`config.mk`:
```
export PLATFORM = asap7
export DESIGN_NAME = display_scan_ctrl
export DESIGN_NICKNAME = d
export VERILOG_FILES = /design/src/rtl/display_scan_ctrl.sv
export SDC_FILE = /design/constraint.sdc
export NUM_CORES = 1
export LEC_CHECK = 0
export BUFFER_PORTS_ARGS = -buffer_cell BUFx2_ASAP7_75t_R
export CORE_UTILIZATION = 40
export CORNER = TC
export DETAILED_ROUTE_END_ITERATION = 6
export PLACE_DENSITY_LB_ADDON = 0.08
export SLEW_MARGIN = 25
export SYNTH_ARGS = -nofsm -noshare
export SYNTH_HDL_FRONTEND = slang
export SYNTH_SLANG_ARGS = --single-unit
```
`constraint.sdc`:
```
# times in ps, capacitances in fF
create_clock -name clk_in -period 1170 [get_ports clk_in]
set_clock_uncertainty 20 [all_clocks]
set_input_delay 58.5 -clock clk_in [delete_from_list [all_inputs] [get_ports clk_in]]
set_output_delay 58.5 -clock clk_in [all_outputs]
set_load 5 [all_outputs]
```
`src/rtl/display_scan_ctrl.sv`:
```
// Four-digit display scanner: time-multiplexes digit nibbles with dead-time and a tear-free shadow buffer.
// Optional build macro DISPLAY_SCAN_LEADING_ZERO_BLANK_EN auto-blanks leading zero digits 3..1.
module display_scan_ctrl #(
    parameter int CLK_DIV     = 50000,
    parameter int DEAD_CYCLES = 2
) (
    input  logic        clk_in,
    input  logic        rst_in,
    input  logic        en_in,
    input  logic        load_in,
    input  logic [15:0] data_in,
    input  logic [3:0]  dp_in,
    input  logic [3:0]  blank_in,
    output logic [1:0]  sel_out,
    output logic        en_n_out,
    output logic [3:0]  nibble_out,
    output logic        dp_out,
    output logic        frame_out
);

    localparam int CNT_MAX = (CLK_DIV > DEAD_CYCLES + 1) ? CLK_DIV : DEAD_CYCLES + 1;
    localparam int CNT_W   = (CNT_MAX > 1) ? $clog2(CNT_MAX) : 1;
    localparam logic [CNT_W-1:0] SCAN_LAST = CNT_W'(CLK_DIV - 1);
    localparam logic [CNT_W-1:0] DEAD_LAST = CNT_W'((DEAD_CYCLES > 0) ? DEAD_CYCLES - 1 : 0);

    typedef enum logic [1:0] {
        S_IDLE = 2'd0,
        S_SCAN = 2'd1,
        S_DEAD = 2'd2
    } state_t;

    state_t           r_state;
    logic [CNT_W-1:0] r_cnt;
    logic [1:0]       r_sel;
    logic             r_en_n;
    logic [3:0]       r_nibble;
    logic             r_dp;
    logic             r_frame;
    logic [15:0]      r_sh_data;
    logic [3:0]       r_sh_dp;
    logic [3:0]       r_sh_blank;
    logic [15:0]      r_pd_data;
    logic [3:0]       r_pd_dp;
    logic [3:0]       r_pd_blank;
    logic             r_pd_valid;

    state_t           w_state_nxt;
    logic [CNT_W-1:0] w_cnt_nxt;
    logic [1:0]       w_sel_nxt;
    logic             w_adv;
    logic             w_wrap;
    logic [15:0]      w_sh_data;
    logic [3:0]       w_sh_dp;
    logic [3:0]       w_sh_blank;
    logic [15:0]      w_pd_data;
    logic [3:0]       w_pd_dp;
    logic [3:0]       w_pd_blank;
    logic             w_pd_valid;
    logic [3:0]       w_lz;
    logic             w_en_n_nxt;
    logic [3:0]       w_nibble_nxt;
    logic             w_dp_nxt;

    always_ff @(posedge clk_in or posedge rst_in) begin
        if (rst_in) begin
            r_state    <= S_IDLE;
            r_cnt      <= '0;
            r_sel      <= 2'd0;
            r_en_n     <= 1'b1;
            r_nibble   <= 4'd0;
            r_dp       <= 1'b0;
            r_frame    <= 1'b0;
            r_sh_data  <= 16'd0;
            r_sh_dp    <= 4'd0;
            r_sh_blank <= 4'd0;
            r_pd_data  <= 16'd0;
            r_pd_dp    <= 4'd0;
            r_pd_blank <= 4'd0;
            r_pd_valid <= 1'b0;
        end else begin
            r_state    <= w_state_nxt;
            r_cnt      <= w_cnt_nxt;
            r_sel      <= w_sel_nxt;
            r_en_n     <= w_en_n_nxt;
            r_nibble   <= w_nibble_nxt;
            r_dp       <= w_dp_nxt;
            r_frame    <= w_wrap;
            r_sh_data  <= w_sh_data;
            r_sh_dp    <= w_sh_dp;
            r_sh_blank <= w_sh_blank;
            r_pd_data  <= w_pd_data;
            r_pd_dp    <= w_pd_dp;
            r_pd_blank <= w_pd_blank;
            r_pd_valid <= w_pd_valid;
        end
    end

    always_comb begin
        w_state_nxt = r_state;
        w_cnt_nxt   = r_cnt;
        w_sel_nxt   = r_sel;
        w_adv       = 1'b0;
        w_wrap      = 1'b0;
        case (r_state)
            S_IDLE: begin
                w_cnt_nxt = '0;
                w_sel_nxt = 2'd0;
                if (en_in) begin
                    w_state_nxt = S_SCAN;
                end
            end
            S_SCAN: begin
                if (!en_in) begin
                    w_state_nxt = S_IDLE;
                    w_cnt_nxt   = '0;
                    w_sel_nxt   = 2'd0;
                end else if (r_cnt == SCAN_LAST) begin
                    w_cnt_nxt = '0;
                    if (DEAD_CYCLES > 0) begin
                        w_state_nxt = S_DEAD;
                    end else begin
                        w_adv = 1'b1;
                    end
                end else begin
                    w_cnt_nxt = r_cnt + CNT_W'(1);
                end
            end
            S_DEAD: begin
                if (!en_in) begin
                    w_state_nxt = S_IDLE;
                    w_cnt_nxt   = '0;
                    w_sel_nxt   = 2'd0;
                end else if (r_cnt == DEAD_LAST) begin
                    w_state_nxt = S_SCAN;
                    w_cnt_nxt   = '0;
                    w_adv       = 1'b1;
                end else begin
                    w_cnt_nxt = r_cnt + CNT_W'(1);
                end
            end
            default: begin
                w_state_nxt = S_IDLE;
                w_cnt_nxt   = '0;
                w_sel_nxt   = 2'd0;
            end
        endcase
        if (w_adv) begin
            w_sel_nxt = r_sel + 2'd1;
            w_wrap    = (r_sel == 2'd3);
        end
    end

    // Wrap promotion happens before load capture so a load on the wrap edge waits for the next wrap.
    always_comb begin
        w_sh_data  = r_sh_data;
        w_sh_dp    = r_sh_dp;
        w_sh_blank = r_sh_blank;
        w_pd_data  = r_pd_data;
        w_pd_dp    = r_pd_dp;
        w_pd_blank = r_pd_blank;
        w_pd_valid = r_pd_valid;
        if (w_wrap && r_pd_valid) begin
            w_sh_data  = r_pd_data;
            w_sh_dp    = r_pd_dp;
            w_sh_blank = r_pd_blank;
            w_pd_valid = 1'b0;
        end
        if (load_in) begin
            if (r_state == S_IDLE) begin
                w_sh_data  = data_in;
                w_sh_dp    = dp_in;
                w_sh_blank = blank_in;
            end else begin
                w_pd_data  = data_in;
                w_pd_dp    = dp_in;
                w_pd_blank = blank_in;
                w_pd_valid = 1'b1;
            end
        end
    end

`ifdef DISPLAY_SCAN_LEADING_ZERO_BLANK_EN
    assign w_lz[3] = (w_sh_data[15:12] == 4'd0);
    assign w_lz[2] = w_lz[3] && (w_sh_data[11:8] == 4'd0);
    assign w_lz[1] = w_lz[2] && (w_sh_data[7:4] == 4'd0);
    assign w_lz[0] = 1'b0;
`else
    assign w_lz = 4'd0;
`endif

    // Outputs are computed from next-state values so they are registered alongside the state.
    always_comb begin
        w_en_n_nxt   = 1'b1;
        w_nibble_nxt = r_nibble;
        w_dp_nxt     = r_dp;
        if (w_state_nxt == S_SCAN) begin
            w_nibble_nxt = w_sh_data[{w_sel_nxt, 2'b00} +: 4];
            w_dp_nxt     = w_sh_dp[w_sel_nxt];
            w_en_n_nxt   = w_sh_blank[w_sel_nxt] | w_lz[w_sel_nxt];
        end
    end

    assign sel_out    = r_sel;
    assign en_n_out   = r_en_n;
    assign nibble_out = r_nibble;
    assign dp_out     = r_dp;
    assign frame_out  = r_frame;

endmodule

```
Word-level counts from Yosys, hierarchy flattened:

Cells that the tools add are included.

* add/sub/neg operators: 2
* multiply operators: 0
* div/mod/pow operators: 0
* order comparisons: 1
* equal/unequal tests: 6
* shift operators: 1
* mux-type cells: 37
* bitwise operators: 2
* reduce and logical (&&, ||, !) cells: 4

Operators with widths (number)
* $mux 16: 7
* $pmux 16 s2: 1
* $mux 4: 6
* $add 16x1->16 const B: 1
* $eq 16x1->1 const B: 1
* $eq 16x16->1 const B: 1
* $mux 2: 8
* $shiftx 16x5->4: 1
* $mux 1: 11
* $bmux 1 s2: 3
* $pmux 2 s3: 1
* $eq 2x1->1 const B: 2
* $eq 2x2->1 const B: 2
* $lt 2x3->1 const B: 1
* $add 2x1->2 const B: 1
* $logic_not 2->1: 1
* $reduce_and 2->1: 1
* $reduce_or 2->1: 1
* $logic_and 1x1->1: 1
* $not 1->1: 1
* $or 1x1->1: 1

* flip-flop bits (word level): 76
* bits in latches: 0
* RAM bits: 0
* bits in read-only memories: 0
* input bits: 28
* word-level logic and storage cells: 67
* memories kept: 0

Longest topological paths before layout:

Gate-level depths: netlist of run 1.

* depth after elaboration: 13
* depth in mapped cells: 10
* depth with buffers taken out: 8

Worst setup path before layout of run 1:

Ideal clock, no wire load.

* path kind: register to register
* from: register r_cnt[0]
* to: register r_cnt[15]
* setup time: 18.8 ps
* arrival: 353.5 ps
* data required time: 1131.2 ps
* path slack: 777.7 ps
* cell stages (with the launch flop): 8
* cells stage by stage: DFFASRHQNx1 OR5x1 OR5x1 OR3x1 OR2x2 OR3x1 XOR2x2 AND2x2

* word-level cells in the longest chain between the ends: 4
* elaborated cells between the ends (all ways): 8
* those cells by class: add/sub: 1; eq/ne: 2; mux: 5

Ends and longest elaborated chain
* start: declaration: RTL line 33 `logic [CNT_W-1:0] r_cnt;`
* start signal: assignment: RTL line 82 `r_cnt <= w_cnt_nxt;`
* $add 16x1->16, or another cell as far along: RTL line 125, 138
* $mux 16 (on tied branches): RTL line 133, 117
* $mux 16 (on tied branches): RTL line 129, 113
* $pmux 16 s2 *: RTL line 104 `case (r_state)`
* net w_cnt_nxt[15]: RTL line 48 `logic [CNT_W-1:0] w_cnt_nxt;`

The timed path passes the listed nets; every way through them passes the cells marked *.
A chain may end at the register's enable or synchronous reset.

Final worst setup path of run 1:

* from: register r_cnt[6]
* to: register r_nibble[0] (netlist: nibble_out[0])

* word-level cells in the longest chain between the ends: 10
* elaborated cells between the ends (all ways): 18
* those cells by class: eq/ne: 3; shift: 1; mux: 13; reduce/logical: 1

Ends and longest elaborated chain
* $eq 16x1->1: RTL line 133 `end else if (r_cnt == DEAD_LAST) begin`
* $mux 1: RTL line 133
* $mux 1: RTL line 129 `if (!en_in) begin`
* $mux 1: RTL line 104
* $mux 1: RTL line 147 `if (w_adv) begin`
* $logic_and 1x1->1: RTL line 162 `if (w_wrap && r_pd_valid) begin`
* $mux 16: RTL line 162
* $mux 16: RTL line 169 `if (r_state == S_IDLE) begin`
* $mux 16: RTL line 168 `if (load_in) begin`
* $shiftx 16x5->4: RTL line 197 `w_nibble_nxt = w_sh_data[{w_sel_nxt, 2'b00} +: 4];`
* end signal: assignment: RTL line 85 `r_nibble <= w_nibble_nxt;`
* end: declaration: RTL line 36 `logic [3:0] r_nibble;`

Parallel ways exist; a longest one is shown, timed or not.

==> impl_metrics.ini, run 1 <==
[run_status]
status = complete, no violations

[synthesis]
yosys.area_share.adder = 0
synth-seq-cells = 76
synth_compound_area_frac = 0.187
synth_area_sq_um = 58.6
synth_comb_area_leader = simple AND/OR/NAND/NOR gates
synth_simple_gate_area_frac = 0.252
synthFlopType = DFFASRHQNx1
syn_inst = 377
synth-async-reset-ratio = 1.00
yosysWarnings = 1
synthXorXnorAreaFrac = 0.0137
ys_seq_area_frac = 0.491
synthDistinctLibCells = 32
syn_area_per_cell_sq_um = 0.156

[sta]
rsz0062_at_grt = no
setup_tns_ps = 0
final.period_utilization = 0.386
maxSlewHeadroom = 0.278
slew_violations = 0
finalSetupViolCount = 0
worst_hold_slack_ps = 7.97
hold_viol = 0
fmax_mhz = 2210
tightest_slew_ps = 231
fin_crit_ps = 452

[clocking]
root_buffer = BUFx4
cts_tree = done
htreeDepth = 3
cts_buffers = 9
clk_pin_slew_ps = 24
cts_hold_buf = 24
ctsResizeCount = 0
clock-sinks = 76
clock_path_buffers = 2
clock_latency_ps = 64
cts_setup_buffers = 0

[job]
max_cap_viol_count = 0

[routing]
post_drt_wl_per_cell_um = 2.16
drtPass1Iterations = 4
wl_mm = 1.28
drtIter0Drc = 113
ant_nets = 0
drc = 0
vias = 4114
via_per_inst = 6.94

[global_route]
grt_max_degree = 50
grt_pass1_wl_mm = 2.01
grt_use_total = 0.0818
grt_pass1_vias = 3797
grt_overflow = 0

[final_layout]
synthToLayoutAreaGrowth_pct = 18.0
diodes = 0
finalNetCount = 530
fillers = 759
final_layout_size_suffix_gt1_frac = 0.350

[worst_setup_path]
worst_setup_path_start_kind = flip-flop
path_depth = 8
cp_slowest_stage_delay_ps = 80
crit_arrival_ps = 492
crit_required_ps = 1209
worstPathCellList = AND4x1, AND4x2, AO21x1, AND2x2, INVx1, OR2x2, OA211x2, AO221x1
reg2reg_depth = 8
critPathSlowestCell = AND4x2
r2r_setup_slack_ps = 718
r2r-end = nibble_out[0]
end_kind = flip-flop
path_max_fanout = 25
crit_buf_inv = 1
crit_family = simple AND/OR/NAND/NOR gates
regToRegStartpoint = r_cnt[6]
worstSetupPathType = flip-flop to flip-flop

[place]
hpwl_um = 833
gp_congestion = 0.539
io_buffers = 36

[die]
start_util = 0.410
die_h_um = 14.1
io_pins = 37
coreArea_sq_um = 143
core.rowCount = 44
die_area_sq_um = 199
dieWidth_um = 14.1

[power]
max-vdd-ir-drop_uv = 558
power_uw = 152
p_leak_nw = 44.9
power_density_nw_per_um2 = 2200

[min_path]
hold_path.class = input port to asynchronous set/reset pin
## cell usage after synthesis, types with 2 or more instances
master       number  area share
AND2x2           21       0.031
AND3x1           17       0.025
AND4x1           14       0.024
AND5x1           11       0.022
AO21x1           14       0.021
AO221x1           5       0.012
AOI211x1         17       0.051
AOI21x1           2      0.0040
BUFx2            23       0.029
BUFx3             3      0.0045
DFFASRHQNx1      76        0.49
INVx1            22       0.016
INVx2             2      0.0020
NAND2x1          38       0.057
NAND3x1           6       0.016
NOR2x1            7       0.010
OA211x2          14       0.028
OA21x2           32       0.056
OAI21x1           4      0.0080
OR2x2            15       0.022
OR3x1            16       0.024
OR4x1             2      0.0035
OR5x1             3      0.0060
XOR2x2            5       0.014
## cells in the final DEF (no fill, tap or decap), types with 9 or more instances in the layout
master	synthesis	final
AND2x2	21	21
AND3x1	17	17
AND4x1	14	14
AND5x1	11	11
AO21x1	14	13
AOI211x1	17	17
BUFx2	23	61
BUFx4	0	9
DFFASRHQNx1	76	76
INVx1	22	21
NAND2x1	38	38
OA211x2	14	14
OA21x2	32	32
OR2x2	15	15
OR3x1	16	16
TIEHIx1	1	76
## routing by layer
layer,wire (um),up-vias,track usage,share of wire
M1,-,1504,-,-
M2,568,2371,0.209,0.44
M3,589,207,0.147,0.46
M4,90,32,0.0219,0.070
M5,31,0,0.0262,0.024
M6,0,0,0,0
M7,0,-,0,0
## cell families after synthesis
family | Yosys count
and+or+nand+nor | 153
DFF | 76
other | 1
AOI/OAI and AO/OA | 90
buffers and inverters | 52
xor gates and xnor gates | 5
## power breakdown
part           internal [mW]  switching (mW)  total [mW]
Clock                 0.0243          0.0259      0.0501
Combinational         0.0147          0.0160      0.0308
Sequential            0.0671         0.00432      0.0714
Total                  0.106          0.0462       0.152
## worst register-to-register path, delay by kind of cell, from the launching register on
family,cells,stage delay [ps]
and+or+nand+nor,4,197
AOI/OAI and AO/OA,3,101
DFF,1,78
buffers and inverters,1,52
## state kept, by name (all words and copies together) (netlist names)
register,flops
dp_out,1
en_n_out,1
frame_out,1
nibble_out,4
r_cnt,16
r_pd_blank,4
r_pd_data,16
r_pd_dp,4
r_pd_valid,1
r_sh_blank,4
r_sh_data,16
r_sh_dp,4
r_state,2
sel_out,2
## final cells by class
type	instances	area, sq um	area share
inverter	25	1.17	0.0169
tie	76	3.32	0.0481
multi-input combinational	248	26.6	0.384
sequential	76	28.8	0.417
clock inverter	1	0.0729	0.00105
timing repair buffer	66	5.13	0.0742
tap	88	2.57	0.0371
clock buffer	13	1.55	0.0223
## metrics by stage
stage / utilization / setup slack [ps] / area, sq um / std cells
after floorplan: - / 778 / 61.9 / 452
after global placement: 0.456 / 725 / 65.2 / 551
after detailed placement: 0.458 / 721 / 65.5 / 553
after CTS: 0.481 / 718 / 68.9 / 591
after global routing: 0.483 / 705 / 69.2 / 593
final: 0.483 / 718 / 69.2 / 593
## worst max path at each step
stage	from	endpoint	slack, ps
5_1_grt	r_cnt[6]	nibble_out[2]	705
3_5_place_dp	r_state[0]	nibble_out[1]	721
4_1_cts	r_state[0]	nibble_out[3]	718
6_report	r_cnt[6]	nibble_out[0]	718
3_3_place_gp	r_cnt[6]	nibble_out[0]	725
2_1_floorplan	r_cnt[0]	r_cnt[15]	778
Note: power is estimated with default switching activity, not from simulation.
==> inputs of run 2 (changes only) <==
==> constraint.sdc (replaced) <==
# times in ps, capacitances in fF
create_clock -name clk_in -period 410 [get_ports clk_in]
set_clock_uncertainty 20 [all_clocks]
set_input_delay 20.5 -clock clk_in [delete_from_list [all_inputs] [get_ports clk_in]]
set_output_delay 20.5 -clock clk_in [all_outputs]
set_load 5 [all_outputs]
==> impl_metrics.ini, run 2 (synthesized netlist as in run 1, its figures left out) <==
[die]
die_h_um = 14.1
dieWidth_um = 14.1
io_pins = 37
core.rowCount = 44
coreArea_sq_um = 143
die_area_sq_um = 199
start_util = 0.410

[sta]
setup_tns_ps = 0
slew_violations = 0
rsz0062_at_grt = no
maxSlewHeadroom = 0.452
fmax_mhz = 2520
hold_viol = 0
finalSetupViolCount = 0
fin_crit_ps = 397
tightest_slew_ps = 175
final.period_utilization = 0.969

[routing]
drtPass1Iterations = 3
drtIter0Drc = 93
ant_nets = 0
wirelength_m2_um = 530
wl_m4_um = 92
wl_mm = 1.23
via_per_inst = 6.41
drc = 0
wl_m3_um = 581
vias = 4324
post_drt_wl_per_cell_um = 1.82

[worst_setup_path]
cp_slowest_stage_delay_ps = 85
r2r_setup_slack_ps = 13
end_kind = flip-flop
worst_setup_path_start_kind = flip-flop
critPathSlowestCell = DFFASRHQNx1
worstSetupPathType = flip-flop to flip-flop
crit_required_ps = 439
path_max_fanout = 7
crit_arrival_ps = 427
worstPathCellList = OR5x1, OR5x1, OR3x1, OR2x2, OR3x1, XOR2x2, AND2x2

[clocking]
clock_latency_ps = 63
htreeDepth = 3
clock-sinks = 76
cts_buffers = 9
clock_path_buffers = 2
root_buffer = BUFx4
cts_tree = done
ctsResizeCount = 0
clk_pin_slew_ps = 23

[final_layout]
final_common_cell = BUFx2
final_cell_mix = 130 x BUFx2, 76 x DFFASRHQNx1, 76 x TIEHIx1
final_layout_size_suffix_gt1_frac = 0.441
synthToLayoutAreaGrowth_pct = 28.7
fillers = 748
diodes = 0
reg_top3 = r_cnt (16), r_pd_data (16), r_sh_data (16)
finalNetCount = 612

[min_path]
hold_path.class = input port to flip-flop

[place]
hpwl_um = 802
io_buffers = 36
gp_congestion = 0.545

[power]
power_density_nw_per_um2 = 5870
power_uw = 443
p_leak_nw = 52.9
max-vdd-ir-drop_uv = 2090

[global_route]
grt_overflow = 0
grt_pass1_vias = 4091
grt_use_total = 0.0796
grt_max_degree = 39
grt_pass1_wl_mm = 1.99

[run_status]
status = complete, no violations

[job]
max_cap_viol_count = 0
[run 2: cell types whose count changed in the layout (fill, tap and decap cells not counted), sizes merged]
cell,previous run,this run
BUF,79,161
[run 2: report_power, final]
part / internal, mW / switching (mW)
Combinational: 0.0546 / 0.0495
Clock: 0.0637 / 0.0721
Sequential: 0.192 / 0.0115
Total: 0.310 / 0.133
[run 2: cell type report]
type / instances / area [sq um] / share of cell area
sequential: 76 / 28.8 / 0.382
multi-input combinational: 248 / 26.6 / 0.352
timing repair buffer: 148 / 11.5 / 0.152
tie: 76 / 3.32 / 0.0441
tap: 88 / 2.57 / 0.0340
clock buffer: 13 / 1.44 / 0.0191
inverter: 25 / 1.17 / 0.0155
clock inverter: 1 / 0.0875 / 0.00116
[run 2: routing by layer]
| metal | part of all wire | track usage | up-vias |
|---|---|---|---|
| M1 | - | - | 1668 |
| M5 | 0.022 | 0.0232 | 0 |
| M6 | 0 | 0 | 0 |
| M2 | 0.43 | 0.194 | 2443 |
| M3 | 0.47 | 0.152 | 184 |
| M7 | 0 | 0 | - |
| M4 | 0.075 | 0.0208 | 29 |
[run 2: path summary, 6_finish.rpt]
path                                  start       endpoint  cells after the start
worst max-delay path               r_cnt[0]      r_cnt[15]                      7
worst min-delay path            data_in[15]  r_sh_data[15]                      4
worst max register to register     r_cnt[0]      r_cnt[15]                      7
worst min register to register   r_pd_valid     r_pd_valid                      1
max in group asynchronous            rst_in     r_pd_dp[3]                      5
min in group asynchronous            rst_in     r_pd_dp[1]                      4
[run 2: per-stage QoR]
stage	util	hold WS (ps)	setup slack (ps)	instance area (sq um)	instances
finish	0.527	4.98	12.7	75.4	675
global route	0.527	1.39	4.16	75.4	675
CTS	0.527	1.84	12.4	75.4	675
detailed placement	0.470	29.4	16.1	67.2	569
global placement	0.470	29.0	20.3	67.2	569
floorplan	-	7.95	17.7	61.9	452
[run 2: worst max-delay path, delay by kind of cell, from the launching register on]
| family | cells | cell delay, ps |
|---|---|---|
| simple gates | 6 | 243 |
| flops | 1 | 85 |
| xor+xnor | 1 | 35 |
[run 2: repair_timing]
action	CTS	global route
hold endpoints to repair	85	0
setup buffers	0	0
hold buffers	92	0
==> inputs of run 3 (changes only) <==
==> constraint.sdc (replaced) <==
# times in ps, capacitances in fF
create_clock -name clk_in -period 489 [get_ports clk_in]
set_clock_uncertainty 20 [all_clocks]
set_input_delay 24.45 -clock clk_in [delete_from_list [all_inputs] [get_ports clk_in]]
set_output_delay 24.45 -clock clk_in [all_outputs]
set_load 5 [all_outputs]
==> impl_metrics.ini, run 3 (synthesized netlist as in run 1, its figures left out) <==
[clocking]
cts_setup_buffers = 0
htreeDepth = 3
cts_tree = done
cts_buffers = 9
cts_hold_buf = 90
clock_path_buffers = 2
clk_pin_slew_ps = 21
ctsResizeCount = 0
clock-sinks = 76
root_buffer = BUFx4
clock_latency_ps = 63

[routing]
wirelength_m2_um = 512
vias = 4333
post_drt_wl_per_cell_um = 1.84
via_per_inst = 6.52
drtIter0Drc = 89
drtPass1Iterations = 4
ant_nets = 0
wl_mm = 1.22
drc = 0
wl_m4_um = 88
wl_m3_um = 596

[worst_setup_path]
end_kind = flip-flop
worstSetupPathType = flip-flop to flip-flop
crit_required_ps = 527
crit_family = simple AND/OR/NAND/NOR gates
worst_setup_path_start_kind = flip-flop
cp_slowest_stage_delay_ps = 78
critPathSlowestCell = DFFASRHQNx1
crit_arrival_ps = 456
path_max_fanout = 14
worstPathCellList = AND4x1, AND4x2, AO21x1, AND2x2, INVx1, OR2x2, OA211x2, AO221x1
crit_buf_inv = 1

[power]
power_uw = 374
power_density_nw_per_um2 = 5010
max-vdd-ir-drop_uv = 1550
p_leak_nw = 50.6

[final_layout]
final_cell_area_sq_um = 74.6
fin_cells = 665
final_core_util = 0.522
final_layout_size_suffix_gt1_frac = 0.432
diodes = 0
reg_top3 = r_cnt (16), r_pd_data (16), r_sh_data (16)
final_common_cell = BUFx2
synthToLayoutAreaGrowth_pct = 27.3
final_cell_mix = 130 x BUFx2, 76 x DFFASRHQNx1, 76 x TIEHIx1
finalNetCount = 601

[global_route]
grt_max_degree = 50
grt_use_total = 0.0791
grt_pass1_vias = 3939
grt_pass1_wl_mm = 1.97
grt_overflow = 0

[sta]
fin_crit_ps = 418
slew_violations = 0
maxSlewHeadroom = 0.430
finalSetupViolCount = 0
hold_viol = 0
tightest_slew_ps = 183
fmax_mhz = 2390
setup_tns_ps = 0
rsz0062_at_grt = no
final.period_utilization = 0.855

[die]
core.rowCount = 44
coreArea_sq_um = 143
io_pins = 37
dieWidth_um = 14.1
die_h_um = 14.1
start_util = 0.410
die_area_sq_um = 199

[place]
placed_cells = 557
gp_congestion = 0.530
io_buffers = 36
placed_area_sq_um = 65.9
hpwl_um = 803

[job]
max_cap_viol_count = 0

[min_path]
hold_path.class = input port to flip-flop

[run_status]
status = complete, no violations
==> run 3: where the power goes <==
group	switching [mW]	internal [mW]	leakage (nW)
registers	0.00954	0.161	13.0
clock network	0.0602	0.0552	1.90
logic	0.0417	0.0464	35.7
==> run 3: layout make-up <==
type | instances | area, sq um
Clock buffer | 14 | 1.52
Sequential cell | 76 | 28.8
Tap cell | 88 | 2.57
Tie cell | 76 | 3.32
Fill cell | 777 | 68.5
Clock inverter | 1 | 0.0729
Multi-Input combinational cell | 248 | 26.6
Inverter | 25 | 1.17
Timing Repair Buffer | 137 | 10.6
==> run 3: final timing paths <==
kind	end	from	depth (start not counted)	slack [ps]
max in group asynchronous	r_pd_dp[3]	rst_in	5	323
min	r_sh_dp[3]	dp_in[3]	5	2
max reg2reg	nibble_out[2]	r_cnt[6]	8	71
min in group asynchronous	r_pd_data[6]	rst_in	4	11
min reg2reg	r_pd_valid	r_pd_valid	1	39
max	nibble_out[2]	r_cnt[6]	8	71
==> run 3: tightest hold or removal path, delay by kind of cell <==
| family | cells | cell delay (ps) |
|---|---|---|
| simple gates | 1 | 11 |
| buf+inv | 3 | 51 |
| compound gates | 1 | 13 |
==> run 3: through the flow <==
step / worst slack [ps] / hold WS (ps)
floorplan: 96.7 / 11.9
global placement: 76.8 / 33.0
detailed placement: 76.2 / 33.2
CTS: 72.6 / 0.529
global route: 55.6 / 3.36
finish: 71.0 / 2.33
==> run 3: routing by layer <==
| metal | global-route usage | part of all wire | vias to the layer above |
|---|---|---|---|
| M1 | - | - | 1647 |
| M5 | 0.0190 | 0.020 | 0 |
| M4 | 0.0259 | 0.072 | 29 |
| M7 | 0 | 0 | - |
| M2 | 0.189 | 0.42 | 2477 |
| M6 | 0 | 0 | 0 |
| M3 | 0.153 | 0.49 | 180 |
